## config.mk

```make
export PLATFORM = asap7
export DESIGN_NAME = pipeline_ctrl
export DESIGN_NICKNAME = d
export VERILOG_FILES = /design/src/rtl/pipeline_ctrl.sv
export SDC_FILE = /design/constraint.sdc
export NUM_CORES = 1
export LEC_CHECK = 0
export ABC_AREA = 1
export BUFFER_PORTS_ARGS = -buffer_cell BUFx2_ASAP7_75t_R
export CAP_MARGIN = 20
export CORE_ASPECT_RATIO = 0.9
export CORE_MARGIN = 1
export CORE_UTILIZATION = 45
export CORNER = BC
export DETAILED_ROUTE_END_ITERATION = 10
export HOLD_SLACK_MARGIN = 10.0
export PLACE_DENSITY = 0.76
export SETUP_SLACK_MARGIN = 40.0
export SYNTH_ARGS = -nofsm -noshare
export SYNTH_HDL_FRONTEND = slang
export SYNTH_SLANG_ARGS = --single-unit
```

## constraint.sdc

```tcl
# times in ps, capacitances in fF
create_clock -name clk -period 199 [get_ports clk]
set_input_delay 9.95 -clock clk [delete_from_list [all_inputs] [get_ports clk]]
set_output_delay 9.95 -clock clk [all_outputs]
set_load 0.5 [all_outputs]
```

## src/rtl/pipeline_ctrl.sv

```systemverilog
// Stall / flush / forward sequencer for the 3-stage RV32 pipeline (F -> DX -> MW).
// Stall and bubble outputs are combinational from state and inputs; forward selects,
// the timeout flag and the stall counter are registered.
module pipeline_ctrl #(
    parameter int unsigned TIMEOUT = 256,
    parameter int unsigned CNT_W   = 32
) (
    input  logic             clk,
    input  logic             rst_n,
    input  logic             hazard_dx_ra,
    input  logic             hazard_dx_rb,
    input  logic             hazard_mw_ra,
    input  logic             hazard_mw_rb,
    input  logic             dx_is_load,
    input  logic             dx_redirect,
    input  logic             imem_busy,
    input  logic             dmem_busy,
    output logic             f_stall,
    output logic             dx_stall,
    output logic             mw_stall,
    output logic             dx_bubble,
    output logic [1:0]       fwd_a_sel,
    output logic [1:0]       fwd_b_sel,
    output logic             mem_timeout,
    output logic [CNT_W-1:0] stall_cnt
);

    localparam int unsigned WAIT_W = $clog2(TIMEOUT);
    localparam logic [WAIT_W-1:0] WAIT_LAST = WAIT_W'(TIMEOUT - 1);

    localparam logic [1:0] ST_RUN      = 2'd0;
    localparam logic [1:0] ST_MEM_WAIT = 2'd1;
    localparam logic [1:0] ST_FLUSH    = 2'd2;

    localparam logic [1:0] SEL_RF = 2'd0;
    localparam logic [1:0] SEL_MW = 2'd1;
    localparam logic [1:0] SEL_WB = 2'd2;

    logic [1:0]        state_q;
    logic [1:0]        state_d;
    logic              redirect_pend_q;
    logic              redirect_pend_d;
    logic [WAIT_W-1:0] wait_cnt_q;
    logic [WAIT_W-1:0] wait_cnt_d;
    logic              mem_timeout_d;
    logic [1:0]        fwd_a_d;
    logic [1:0]        fwd_b_d;
    logic [CNT_W-1:0]  stall_cnt_d;
    logic              load_use_c;
    logic [1:0]        sel_a_c;
    logic [1:0]        sel_b_c;

    // Hazard decode: load-use detection and per-operand forward source (DX beats MW)
    assign load_use_c = dx_is_load & (hazard_dx_ra | hazard_dx_rb);
    assign sel_a_c    = hazard_dx_ra ? SEL_MW : (hazard_mw_ra ? SEL_WB : SEL_RF);
    assign sel_b_c    = hazard_dx_rb ? SEL_MW : (hazard_mw_rb ? SEL_WB : SEL_RF);

    // State and registered outputs
    always_ff @(posedge clk or negedge rst_n) begin
        if (!rst_n) begin
            state_q         <= ST_RUN;
            redirect_pend_q <= 1'b0;
            wait_cnt_q      <= '0;
            mem_timeout     <= 1'b0;
            fwd_a_sel       <= SEL_RF;
            fwd_b_sel       <= SEL_RF;
            stall_cnt       <= '0;
        end else begin
            state_q         <= state_d;
            redirect_pend_q <= redirect_pend_d;
            wait_cnt_q      <= wait_cnt_d;
            mem_timeout     <= mem_timeout_d;
            fwd_a_sel       <= fwd_a_d;
            fwd_b_sel       <= fwd_b_d;
            stall_cnt       <= stall_cnt_d;
        end
    end

    // Next state, stall/bubble generation and registered-output next values
    always_comb begin
        state_d         = state_q;
        redirect_pend_d = redirect_pend_q;
        wait_cnt_d      = wait_cnt_q;
        mem_timeout_d   = mem_timeout;
        fwd_a_d         = fwd_a_sel;
        fwd_b_d         = fwd_b_sel;
        stall_cnt_d     = stall_cnt;
        f_stall         = 1'b0;
        dx_stall        = 1'b0;
        mw_stall        = 1'b0;
        dx_bubble       = 1'b0;

        case (state_q)
            ST_RUN: begin
                if (dmem_busy) begin
                    f_stall         = 1'b1;
                    dx_stall        = 1'b1;
                    mw_stall        = 1'b1;
                    state_d         = ST_MEM_WAIT;
                    redirect_pend_d = dx_redirect;
                    wait_cnt_d      = '0;
                end else if (dx_redirect) begin
                    dx_bubble = 1'b1;
                end else if (load_use_c || imem_busy) begin
                    f_stall   = 1'b1;
                    dx_bubble = 1'b1;
                end
            end
            ST_MEM_WAIT: begin
                if (dmem_busy) begin
                    f_stall  = 1'b1;
                    dx_stall = 1'b1;
                    mw_stall = 1'b1;
                    if (wait_cnt_q == WAIT_LAST) begin
                        mem_timeout_d = 1'b1;
                    end else begin
                        wait_cnt_d = wait_cnt_q + WAIT_W'(1);
                    end
                end else begin
                    wait_cnt_d = '0;
                    state_d    = redirect_pend_q ? ST_FLUSH : ST_RUN;
                end
            end
            ST_FLUSH: begin
                // The wrong-path DX instruction is replaced by a NOP even if memory
                // stalls, so DX is reloaded rather than held.
                dx_bubble       = 1'b1;
                redirect_pend_d = 1'b0;
                state_d         = ST_RUN;
                if (dmem_busy) begin
                    f_stall         = 1'b1;
                    mw_stall        = 1'b1;
                    state_d         = ST_MEM_WAIT;
                    redirect_pend_d = dx_redirect;
                    wait_cnt_d      = '0;
                end
            end
            default: begin
                state_d = ST_RUN;
            end
        endcase

        if (!dx_stall) begin
            fwd_a_d = dx_bubble ? SEL_RF : sel_a_c;
            fwd_b_d = dx_bubble ? SEL_RF : sel_b_c;
        end

        if (f_stall && (stall_cnt != '1)) begin
            stall_cnt_d = stall_cnt + CNT_W'(1);
        end

        // Combinational outputs read as idle while reset is asserted
        if (!rst_n) begin
            f_stall   = 1'b0;
            dx_stall  = 1'b0;
            mw_stall  = 1'b0;
            dx_bubble = 1'b0;
        end
    end

endmodule

```

* Yosys cells after proc, flatten, opt, wreduce, memory -nomap -nowiden *
Index checks and enable logic that the tools add are counted.

word-level totals
  register bits = 48
  output and inout bits = 41
  word-level logic and storage cells = 64

operators by class
  $add $sub $neg = 2
  equal/unequal tests = 8
  multiplexer cells = 32
  bitwise logic cells = 2
  reductions and logical operators = 13

operator list
  cell                                                   count
  adder 32 x 1 -> 32 bit, second input constant          1
  inequality test 32 bit, second input constant          1
  2-to-1 mux 8 bit                                       3
  2-to-1 mux 2 bit                                       9
  case mux 8 bit (2 select lines)                        1
  2-to-1 mux 1 bit                                       15
  adder 8 x 1 -> 8 bit, second input constant            1
  equality test 8 bit, second input constant             1
  case mux 1 bit (2 select lines)                        3
  case mux 2 bit (3 select lines)                        1
  AND reduction 3 bit                                    2
  OR reduction 2 bit                                     3
  inequality test 2 bit, second input constant           2
  AND reduction 2 bit                                    2
  nonzero test 2 bit                                     2
  inequality test 3 bit, second input constant           1
  OR reduction 3 bit                                     1
  equality test 2 x 1 -> 1 bit, second input constant    1
  equality test 2 bit, second input constant             1
  logical NOT 2 bit                                      1
  inequality test 2 x 1 -> 1 bit, second input constant  1
  bitwise AND 1 bit                                      1
  logical AND 1 bit                                      1
  logical OR 1 bit                                       1
  bitwise OR 1 bit                                       1

* Depth between registers and ports, before layout *
Gate-level depths: netlist of run 1.

  word-level depth = 8
  gate-level depth with buffers = 9
  gate-level depth less buffers = 9

* Worst setup path before layout of run 1 *
Ideal clock, no wire load.

  path type = register to register
  from = register stall_cnt[0]
  to = register stall_cnt[26]
  library setup time = 14.9 ps
  data arrival time = 200.6 ps
  slack = -16.4 ps
  cell stages (with the launch flop) = 10
  path buffers = 1
  clock period less this slack = 215.4 ps
  path through = DFFASRHQNx1 > NOR2x2 > NAND2x2 > NOR2x2 > NAND2x2 > INVx4 > AOI21x1 > BUFx6f > AOI21x1 > NOR2x2

between the ends
  cells in the longest elaborated chain, start to end = 2
  elaborated cells on any way between the ends = 3
  classes of those cells = add/sub: 1; eq/ne: 1; reduce/logical: 1

RTL lines
  item                                                            RTL line  RTL
  from (decl)                                                     25        output logic [CNT_W-1:0] stall_cnt
  from (signal assigned)                                          75        stall_cnt <= stall_cnt_d;
  branches (longest 2 deep; another with adder 32 x 1 -> 32 bit)  n/a

Parallel ways; which one is timed is not known.
A chain may end at the register's enable or synchronous reset.

* Worst setup path after layout of run 1 *
  from = register stall_cnt[25]
  to = register stall_cnt[18]

between the ends
  cells in the longest elaborated chain, start to end = 2

RTL lines
  item                    RTL line  RTL
  inequality test 32 bit  148       if (f_stall && (stall_cnt != '1)) begin
  logical AND 1 bit       148

No other way between the ends.

==> impl_metrics.env, run 1 <==
export IMPL_status="completed"
export IMPL_cp_required_ps=229
export IMPL_synth_seq_cells=48
export IMPL_synth_area_top_cells="DFFASRHQNx1 (38%), NOR2x1 (12%), NAND2x1 (11%), OAI21x1 (7.0%), INVx1 (6.1%)"
export IMPL_register_area_um2=18.2
export IMPL_vias=3664
export IMPL_syn_to_final_growth_pct=35.7
export IMPL_ys_warn_count=1
export IMPL_dp_hpwl_um=763
export IMPL_fin_cells=633
export IMPL_crit_chain="NOR2x1 > NAND2x1 > NOR3x1 > NAND2x1 > OAI21x1 > BUFx6f > OAI21x1 > AND2x2"
export IMPL_netlist_instances=380
export IMPL_cts_buffer_depth=2
export IMPL_finalCriticalPeriod_ps=195
export IMPL_cp_num_buf_inv=1
export IMPL_cts_sinks=48
export IMPL_hold_viol_final=0
export IMPL_postRouteAntennaNets=0
export IMPL_cts_buffers=5
export IMPL_yosysTopAreaCell="DFFASRHQNx1"
export IMPL_grt_max_degree=20
export IMPL_hold_path_class="in2async"
export IMPL_synth_avg_cell_area_um2=0.127
export IMPL_wire_per_inst_um=1.56
export IMPL_clock_fmax_mhz=5120
export IMPL_drt_iter0_drc=28
export IMPL_ys_seq_area_share_pct=37.7
export IMPL_end_kind="register"
export IMPL_finalSetupViolations=0
export IMPL_r2r_slack_ps=4
export IMPL_slew_viol_final=0
export IMPL_cp_max_fo=8
export IMPL_crit_end="stall_cnt[18]"
export IMPL_swShare_pct=37.3
export IMPL_initial_core_util_pct=45.7
export IMPL_drive_gt1_share_pct=38.0
export IMPL_drtPass1Iterations=4
export IMPL_fp_dieH_um=11.8
export IMPL_pwr_share_seq_pct=35.3
export IMPL_fin_skew_ps=3.29
export IMPL_grt_pass1_wl_um=1630
export IMPL_diodes=0
export IMPL_route_m3_wl_um=503
export IMPL_path_depth=8
export IMPL_grtUsageTotal_pct=8.16
export IMPL_crit_start="stall_cnt[25]"
export IMPL_p_leak_nw=37.6
export IMPL_grt_setup_unrepaired="true"
export IMPL_cts_tree="done"
export IMPL_multi_input_area_um2=27.6
export IMPL_clk_pin_slew_worst_paths_ps=21
export IMPL_synth_top_area_share_pct=37.7
export IMPL_dieArea_um2=153
export IMPL_tightestPinTransition_ps=53.6
export IMPL_post_route_drc_count=0
export IMPL_min_period_over_period_pct=98.1
export IMPL_netlist_area_um2=48.3
export IMPL_dp_cells=584
export IMPL_r2r_end="stall_cnt[18]"
export IMPL_internal_power_mw=0.565
export IMPL_p_comb_share_pct=40.5
export IMPL_vias_per_cell=5.79
export IMPL_cpMaxStageDelayCell="DFFASRHQNx1"
export IMPL_irDropWorstVdd_uv=10200
export IMPL_r2r_cells=8
export IMPL_power_density_nw_per_um2=13800
export IMPL_crit_path_max_incr_delay_ps=48
export IMPL_core_rowCount=36
export IMPL_grt_overflow_total=0
export IMPL_core_area_um2=106
export IMPL_gp_congestion=0.561
export IMPL_synthDistinctLibCells=26
export IMPL_wl_m2_um=378
export IMPL_clockRootBuffer="BUFx4"
export IMPL_tns_ps=0
export IMPL_relSlewSlack_pct=83.3
export IMPL_m4WireLength_um=86
export IMPL_nFillCells=551
export IMPL_reg2reg_from="stall_cnt[25]"
export IMPL_critPathTopFamily="simple AND/OR/NAND/NOR gates"
export IMPL_switchingPower_mw=0.336
export IMPL_drv_cap=0
export IMPL_final_nets=571
export IMPL_htree_levels=2
export IMPL_port_buffers=50
export IMPL_clk_latency_ps=44
export IMPL_clkPwrFrac_pct=24.2
export IMPL_routed_wl_um=987
export IMPL_die_w_um=12.9
export IMPL_arrival_ps=225
export IMPL_grt_pass1_vias=3528
export IMPL_io_pins=51
export IMPL_path_class="reg2reg"
export IMPL_start_kind="register"
-- layer usage --
layer  GRT usage, %  share of wire, %  vias to the layer above
M1                -                 -                     1475
M5             1.29               1.9                        0
M7                0                 0                        -
M6                0                 0                        0
M3             17.0                51                      183
M2             19.1                38                     1983
M4             2.34               8.7                       23
-- registers in the layout, indices dropped and copies added (netlist names) --
register and flops:
mem_timeout 1, redirect_pend_q 1, fwd_a_sel 2, stall_cnt 32, fwd_b_sel 2, state_q 2, wait_cnt_q 8
-- worst reg2reg max path: stages, from the launching register on --
cell and delay [ps]:
DFFASRHQNx1 48, NOR2x1 17, NAND2x1 20, NOR3x1 14
NAND2x1 15, OAI21x1 18, BUFx6f 23, OAI21x1 12
AND2x2 15
-- layout make-up --
type	count	share of cell area, %
multi-input cells	256	42.2
flip-flops and latches	48	27.8
repair buffers	132	17.4
inverters	70	4.94
well taps	72	3.20
tie cells	48	3.20
clock buffers	6	1.14
clock inverters	1	0.134
-- cells by family after synthesis --
group | synth area share [%]
flip-flops | 37.7
AO/OA/AOI/OAI | 14.4
AND/OR/NAND/NOR | 35.6
buffers and inverters | 7.89
XOR/XNOR | 4.32
other | 0.0906
-- worst min-delay path by stage --
stage,startpoint,endpoint,slack [ps],cells after the start
global placement,rst_n,fwd_a_sel[0],16,1
finish,rst_n,wait_cnt_q[1],9,4
detailed placement,rst_n,fwd_a_sel[0],16,1
floorplan,rst_n,fwd_a_sel[0],-7,0
global route,rst_n,stall_cnt[26],12,4
CTS,dmem_busy,redirect_pend_q,10,4
-- power by group through the flow --
stage | sequential, mW | combinational (mW) | clock (mW)
after detailed placement | 0.328 | 0.299 | 0
after global placement | 0.327 | 0.295 | 0
after floorplan | 0.336 | 0.191 | 0
after CTS | 0.319 | 0.346 | 0.221
final | 0.318 | 0.365 | 0.218
after global routing | 0.320 | 0.383 | 0.230
-- metrics by stage --
step	util, %	hold slack, ps	worst slack, ps	power, mW	area (um^2)
6_report	62.1	9.08	3.79	0.901	65.5
5_1_grt	62.1	11.6	-3.20	0.934	65.5
4_1_cts	60.9	10.1	5.83	0.885	64.3
3_5_place_dp	56.7	16.3	-0.0742	0.627	59.8
3_3_place_gp	56.7	15.8	3.64	0.621	59.8
2_1_floorplan	-	-6.95	-11.1	0.528	51.0
-- cells in the final DEF (no fill, tap or decap), types with 2 or more instances in the layout --
cell,Yosys,final
NOR2x1,67,64
INVx1,67,61
BUFx2,0,61
BUFx3,1,58
DFFASRHQNx1,48,48
TIEHIx1,1,48
NAND2x1,58,47
OAI21x1,29,29
AND2x2,23,22
AOI21x1,20,20
NAND2x2,2,13
BUFx6f,4,13
XOR2x2,12,12
AND3x1,12,10
INVx2,2,7
NOR2x2,4,7
AO32x1,5,5
BUFx4,0,5
NOR3x1,5,4
NAND3x1,5,4
AO21x2,0,3
AO21x1,6,3
AND2x4,2,3
AND3x4,0,2
INVx4,1,2
AND4x1,2,2
-- cell usage after synthesis (all sizes together) --
| library cell | instances |
|---|---|
| NOR2 | 71 |
| INV | 70 |
| NAND2 | 60 |
| DFFASRHQN | 48 |
| OAI21 | 29 |
| AND2 | 25 |
| AOI21 | 20 |
| AND3 | 12 |
| XOR2 | 12 |
| AO21 | 6 |
| AO32 | 5 |
| BUF | 5 |
| NAND3 | 5 |
| NOR3 | 5 |
| AND4 | 2 |
| AOI22 | 1 |
| OR3 | 1 |
| OR4 | 1 |
| TIEHI | 1 |
| XNOR2 | 1 |
-- what timing repair did --
action / 4_1_cts / 5_1_grt
pin swaps: 26 / 6
setup endpoints to repair: 44 / 44
setup buffers: 21 / 7
endpoints found under the hold margin: 56 / 0
hold buffers: 14 / 0
gates resized for setup: 20 / 11
No activity file was read; power rests on OpenSTA's default activity.
==> inputs of run 2 (changes only) <==
- CORE_UTILIZATION: 45 -> 53
- PLACE_DENSITY: 0.76 -> 0.86
- RECOVER_POWER: not set -> 50
==> impl_metrics.env, run 2 (synthesis gave the netlist of run 1 again) <==
export IMPL_tightestPinTransition_ps=101
export IMPL_min_period_over_period_pct=102
export IMPL_p_leak_nw=38.8
export IMPL_cts_buffers=5
export IMPL_gp_congestion=0.585
export IMPL_clockRootBuffer="BUFx2"
export IMPL_cp_max_fo=7
export IMPL_cts_sinks=48
export IMPL_dp_hpwl_um=757
export IMPL_nFillCells=410
export IMPL_end_kind="register"
export IMPL_post_route_drc_count=0
export IMPL_grt_setup_unrepaired="true"
export IMPL_cp_required_ps=228
export IMPL_io_pins=51
export IMPL_post_place_ws_ps=4.34
export IMPL_relSlewSlack_pct=68.5
export IMPL_fin_skew_ps=5.08
export IMPL_drv_cap=0
export IMPL_hold_viol_final=0
export IMPL_setup_slack_ps=-3.08
export IMPL_finalSetupViolations=14
export IMPL_largest_reg_flops=32
export IMPL_vias_per_cell=6.04
export IMPL_clock_fmax_mhz=4950
export IMPL_status="finished, violations left"
export IMPL_m4WireLength_um=119
export IMPL_power_density_nw_per_um2=13300
export IMPL_initial_core_util_pct=54.2
export IMPL_htree_levels=2
export IMPL_grt_overflow_total=0
export IMPL_clk_pin_slew_worst_paths_ps=36
export IMPL_mostFrequentLayoutCells="BUFx2 (69), NOR2x1 (65), BUFx3 (63)"
export IMPL_port_buffers=50
export IMPL_arrival_ps=231
export IMPL_drive_gt1_share_pct=39.6
export IMPL_path_class="reg2reg"
export IMPL_final_nets=580
export IMPL_fin_cells=637
export IMPL_grt_pass1_wl_um=1640
export IMPL_core_area_um2=89.0
export IMPL_vias=3849
export IMPL_top_register="stall_cnt"
export IMPL_fin_util_pct=74.4
export IMPL_dp_cells=576
export IMPL_routed_wl_um=1050
export IMPL_drtPass1Iterations=2
export IMPL_finalCriticalPeriod_ps=202
export IMPL_dieArea_um2=133
export IMPL_fp_dieH_um=11.1
export IMPL_syn_to_final_growth_pct=37.3
export IMPL_start_kind="register"
export IMPL_die_w_um=12.1
export IMPL_route_m3_wl_um=553
export IMPL_grt_pass1_vias=3622
export IMPL_grtUsageTotal_pct=9.22
export IMPL_grt_max_degree=31
export IMPL_diodes=0
export IMPL_wl_m2_um=354
export IMPL_slew_viol_final=0
export IMPL_hold_path_class="in2reg"
export IMPL_core_rowCount=33
export IMPL_postRouteAntennaNets=0
export IMPL_cts_tree="done"
export IMPL_cts_buffer_depth=2
export IMPL_irDropWorstVdd_uv=7610
export IMPL_top_layer="M5"
export IMPL_layout_commonest_cell="BUFx2"
export IMPL_wire_per_inst_um=1.65
export IMPL_clk_latency_ps=43
export IMPL_drt_iter0_drc=54
export IMPL_top_regs="stall_cnt (32), wait_cnt_q (8)"
export IMPL_violations="setup timing"
run 2: changes by cell type in the layout (fill, tap and decap cells not counted), sizes merged:
cell,previous run,this run
INV,71,72
BUF,138,147
run 2: final cells by class:
cell class / count / area [um^2] / share of cell area, %
Inverter: 70 / 3.25 / 4.91
Tap cell: 66 / 1.92 / 2.91
Sequential cell: 48 / 18.2 / 27.5
Clock inverter: 2 / 0.175 / 0.264
Timing Repair Buffer: 141 / 12.3 / 18.6
Clock buffer: 6 / 0.539 / 0.814
Multi-Input combinational cell: 256 / 27.7 / 41.9
Tie cell: 48 / 2.10 / 3.17
run 2: critical path, cell delays in order (launching register included):
cell,delay [ps]
DFFASRHQNx1,57
NOR2x1,16
NAND2x1,12
NOR2x1,15
NAND2x1,12
OAI21x1,19
BUFx6f,21
BUFx6f,15
NOR2x1,9
AOI21x1,9
run 2: power breakdown:
group          leakage [nW]  switching [mW]  internal [mW]
clock network         0.500           0.128         0.0651
registers              5.09          0.0289          0.287
logic                  33.2           0.193          0.176
run 2: path summary, 6_finish.rpt:
kind,from,endpoint,slack (ps),cells past startpoint
worst max-delay path,stall_cnt[21],stall_cnt[3],-3,9
worst min-delay path,hazard_dx_rb,fwd_b_sel[0],12,5
min in group asynchronous,rst_n,fwd_b_sel[0],19,5
worst max register to register,stall_cnt[21],stall_cnt[3],-3,9
max in group asynchronous,rst_n,stall_cnt[8],140,5
worst min register to register,wait_cnt_q[7],wait_cnt_q[7],40,1
run 2: stage by stage:
stage | total power, mW | setup TNS (ps) | area (um^2) | hold WS (ps)
2_1_floorplan | 0.528 | -194 | 51.0 | -6.95
3_3_place_gp | 0.625 | 0 | 59.4 | 20.0
3_5_place_dp | 0.629 | 0 | 59.4 | 20.0
4_1_cts | 0.862 | -0.474 | 64.3 | 10.2
5_1_grt | 0.907 | -123 | 66.2 | 12.0
6_report | 0.879 | -18.4 | 66.2 | 12.0
run 2: metal layers:
| layer | global-route usage, % | vias up |
|---|---|---|
| M1 | - | 1494 |
| M2 | 19.9 | 2050 |
| M3 | 20.6 | 279 |
| M4 | 2.57 | 26 |
| M5 | 1.44 | 0 |
| M6 | 0 | 0 |
| M7 | 0 | - |
run 2: repair_timing:
item	CTS	global route
gates cloned	2	0
setup buffers	22	13
hold buffers	16	0
resized for setup	28	18
pin swaps	29	23
endpoints found under the setup margin	44	47
endpoints found under the hold margin	25	0
==> inputs of run 3 (changes only) <==
--- a/config.mk
+++ b/config.mk
@@ -7,3 +7,2 @@
 export LEC_CHECK = 0
-export ABC_AREA = 1
 export BUFFER_PORTS_ARGS = -buffer_cell BUFx2_ASAP7_75t_R
@@ -12,3 +11,3 @@
 export CORE_MARGIN = 1
-export CORE_UTILIZATION = 53
+export CORE_UTILIZATION = 51
 export CORNER = BC
@@ -16,3 +15,3 @@
 export HOLD_SLACK_MARGIN = 10.0
-export PLACE_DENSITY = 0.86
+export PLACE_DENSITY = 0.85
 export RECOVER_POWER = 50
--- a/constraint.sdc
+++ b/constraint.sdc
@@ -4,2 +4,2 @@
 set_output_delay 9.95 -clock clk [all_outputs]
-set_load 0.5 [all_outputs]
+set_load 5 [all_outputs]
==> impl_metrics.env, run 3 <==
export IMPL_die_w_um=11.1
export IMPL_syn_to_final_growth_pct=51.9
export IMPL_diodes=0
export IMPL_dieArea_um2=113
export IMPL_cp_required_ps=229
export IMPL_final_nets=479
export IMPL_r2r_cells=7
export IMPL_netlist_instances=254
export IMPL_grtUsageTotal_pct=10.4
export IMPL_vias=3354
export IMPL_dp_cells=468
export IMPL_clk_latency_ps=43
export IMPL_cp_max_fo=6
export IMPL_dp_hpwl_um=592
export IMPL_synth_top_area_share_pct=47.8
export IMPL_largest_reg_flops=32
export IMPL_grt_setup_unrepaired="true"
export IMPL_relSlewSlack_pct=57.3
export IMPL_status="finished, violations left"
export IMPL_path_depth=7
export IMPL_cts_buffers=5
export IMPL_mostFrequentLayoutCells="BUFx3 (85), BUFx2 (65), DFFASRHQNx1 (48), TIEHIx1 (48), INVx1 (40)"
export IMPL_cts_sinks=48
export IMPL_top_register="stall_cnt"
export IMPL_synth_compound_area_share_pct=14.8
export IMPL_hold_viol_final=0
export IMPL_swShare_pct=37.8
export IMPL_synth_xor_area_share_pct=6.09
export IMPL_htree_levels=2
export IMPL_grt_pass1_vias=3184
export IMPL_p_leak_nw=38.4
export IMPL_core_area_um2=73.5
export IMPL_top_regs="stall_cnt (32), wait_cnt_q (8)"
export IMPL_port_buffers=50
export IMPL_synth_area_top_cells="DFFASRHQNx1 (48%), OR4x1 (6.7%), INVx1 (5.3%), OA21x2 (4.0%), XNOR2x2 (3.8%)"
export IMPL_finalCriticalPeriod_ps=232
export IMPL_initial_core_util_pct=51.8
export IMPL_cpMaxStageDelayCell="DFFASRHQNx1"
export IMPL_synth_comb_area_leader="simple AND/OR/NAND/NOR gates"
export IMPL_wire_per_inst_um=1.83
export IMPL_switchingPower_mw=0.459
export IMPL_io_pins=51
export IMPL_synthDistinctLibCells=33
export IMPL_fin_skew_ps=4.72
export IMPL_postRouteAntennaNets=0
export IMPL_hold_path_class="in2reg"
export IMPL_async_flop_share_pct=100
export IMPL_cts_buffer_depth=2
export IMPL_netlist_area_um2=38.0
export IMPL_synth_avg_cell_area_um2=0.150
export IMPL_end_kind="register"
export IMPL_min_period_over_period_pct=117
export IMPL_post_route_drc_count=0
export IMPL_clk_pin_slew_worst_paths_ps=35
export IMPL_clockRootBuffer="BUFx2"
export IMPL_setup_slack_ps=-33.4
export IMPL_p_comb_share_pct=52.5
export IMPL_drtPass1Iterations=3
export IMPL_crit_path_max_incr_delay_ps=53
export IMPL_routed_wl_um=972
export IMPL_pwr_share_seq_pct=33.6
export IMPL_cts_tree="done"
export IMPL_start_kind="register"
export IMPL_drt_iter0_drc=44
export IMPL_cp_num_buf_inv=1
export IMPL_slew_viol_final=0
export IMPL_core_rowCount=30
export IMPL_power_density_nw_per_um2=21000
export IMPL_internal_power_mw=0.754
export IMPL_violations="setup timing"
export IMPL_min_path_cells=5
export IMPL_ys_warn_count=1
export IMPL_grt_max_degree=39
export IMPL_synth_simple_area_share_pct=23.2
export IMPL_yosysMostFrequentCell="DFFASRHQNx1"
export IMPL_synthAdderAreaFrac_pct=0
export IMPL_ys_seq_area_share_pct=47.8
export IMPL_irDropWorstVdd_uv=5500
export IMPL_crit_chain="OR4x1 > OR5x1 > OR3x1 > NAND2x2 > BUFx6f > OR5x2 > OA21x2"
export IMPL_finalSetupViolations=33
export IMPL_clkPwrFrac_pct=14.0
export IMPL_synth_seq_cells=48
export IMPL_vias_per_cell=6.33
export IMPL_grt_pass1_wl_um=1510
export IMPL_tns_ps=-763
export IMPL_whs_ps=14.7
export IMPL_ys_top_cells_by_count="DFFASRHQNx1 (48), INVx1 (46), OR4x1 (25), OA21x2 (15), OR3x1 (13)"
export IMPL_fp_dieH_um=10.2
export IMPL_critPathTopFamily="simple AND/OR/NAND/NOR gates"
export IMPL_clock_fmax_mhz=4300
export IMPL_tightestPinTransition_ps=137
export IMPL_grt_overflow_total=0
export IMPL_gp_congestion=0.564
export IMPL_synth_ff_type="DFFASRHQNx1"
export IMPL_arrival_ps=262
export IMPL_fin_cells=530
export IMPL_layout_commonest_cell="BUFx3"
export IMPL_drv_cap=0
export IMPL_path_class="reg2reg"
export IMPL_drive_gt1_share_pct=51.1
export IMPL_yosysTopAreaCell="DFFASRHQNx1"
==> run 3: cell count changes after synthesis, moves of 6 or more <==
cell     delta
AND2x2     -14
AND3x1      -8
AOI21x1    -12
INVx1      -21
NAND2x1    -51
NOR2x1     -62
OA21x2     +15
OAI21x1    -18
OR2x2       +6
OR3x1      +12
OR4x1      +24
XNOR2x2     +8
XOR2x2     -12
==> run 3: cell families (layout without fill, tap and decap cells) <==
| kind of cell | count (synthesis) | count (layout) |
|---|---|---|
| xor gates and xnor gates | 14 | 14 |
| and+or+nand+nor | 84 | 84 |
| buffers and inverters | 55 | 224 |
| other | 1 | 48 |
| DFF | 48 | 48 |
| AOI/OAI and AO/OA | 52 | 52 |
==> run 3: repair_timing <==
action | CTS | global route
endpoints found under the hold margin | 16 | 0
gates resized for setup | 34 | 36
endpoints found under the setup margin | 46 | 58
setup buffers | 22 | 10
pin swaps | 41 | 20
hold buffers | 22 | 0
==> run 3: worst paths after layout <==
kind | startpoint | end | slack, ps
max | stall_cnt[9] | stall_cnt[14] | -33
min | hazard_dx_ra | fwd_a_sel[0] | 15
max reg2reg | stall_cnt[9] | stall_cnt[14] | -33
min reg2reg | mem_timeout | mem_timeout | 39
max in group asynchronous | rst_n | state_q[0] | 122
min in group asynchronous | rst_n | fwd_b_sel[1] | 17
==> run 3: worst register-to-register path, stage by stage (launching register included) <==
cell         delay [ps]
DFFASRHQNx1          53
OR4x1                32
OR5x1                32
OR3x1                26
NAND2x2              18
BUFx6f               21
OR5x2                21
OA21x2               16
==> run 3: final cells by class <==
| class | instances | area [um^2] |
|---|---|---|
| clock inverter | 3 | 0.219 |
| multi-input combinational | 150 | 17.5 |
| inverter | 46 | 2.17 |
| clock buffer | 5 | 0.365 |
| timing repair buffer | 170 | 15.5 |
| sequential | 48 | 18.2 |
| tie | 48 | 2.10 |
| fill | 309 | 15.7 |
| tap | 60 | 1.75 |
==> run 3: metrics by stage <==
step                      cell area [um^2]  utilization [%]  power (mW)  setup WS [ps]
final                                 57.8             78.6        1.21          -33.4
after global routing                  57.8             78.6        1.24          -36.3
after CTS                             56.0             76.2        1.13          -27.6
after detailed placement              50.5             68.8       0.914          -29.4
after global placement                50.5             68.8       0.906          -23.4
after floorplan                       40.2                -       0.746          -44.7
==> run 3: power by group through the flow <==
stage / Combinational [mW] / Clock (mW) / Sequential (mW)
final: 0.637 / 0.169 / 0.407
after global routing: 0.656 / 0.177 / 0.411
after CTS: 0.564 / 0.166 / 0.404
after detailed placement: 0.498 / 0 / 0.416
after global placement: 0.493 / 0 / 0.413
after floorplan: 0.312 / 0 / 0.434
==> run 3: metal layers <==
layer  GRT usage, %  part of all wire, %  wire length (um)  up-vias
M4             2.68                   11               109       47
M2             22.0                   32               308     1794
M6                0                    0                 0        0
M1                -                    -                 -     1231
M5             3.22                  3.5                34        0
M3             22.7                   53               519      282
M7                0                    0                 0        -
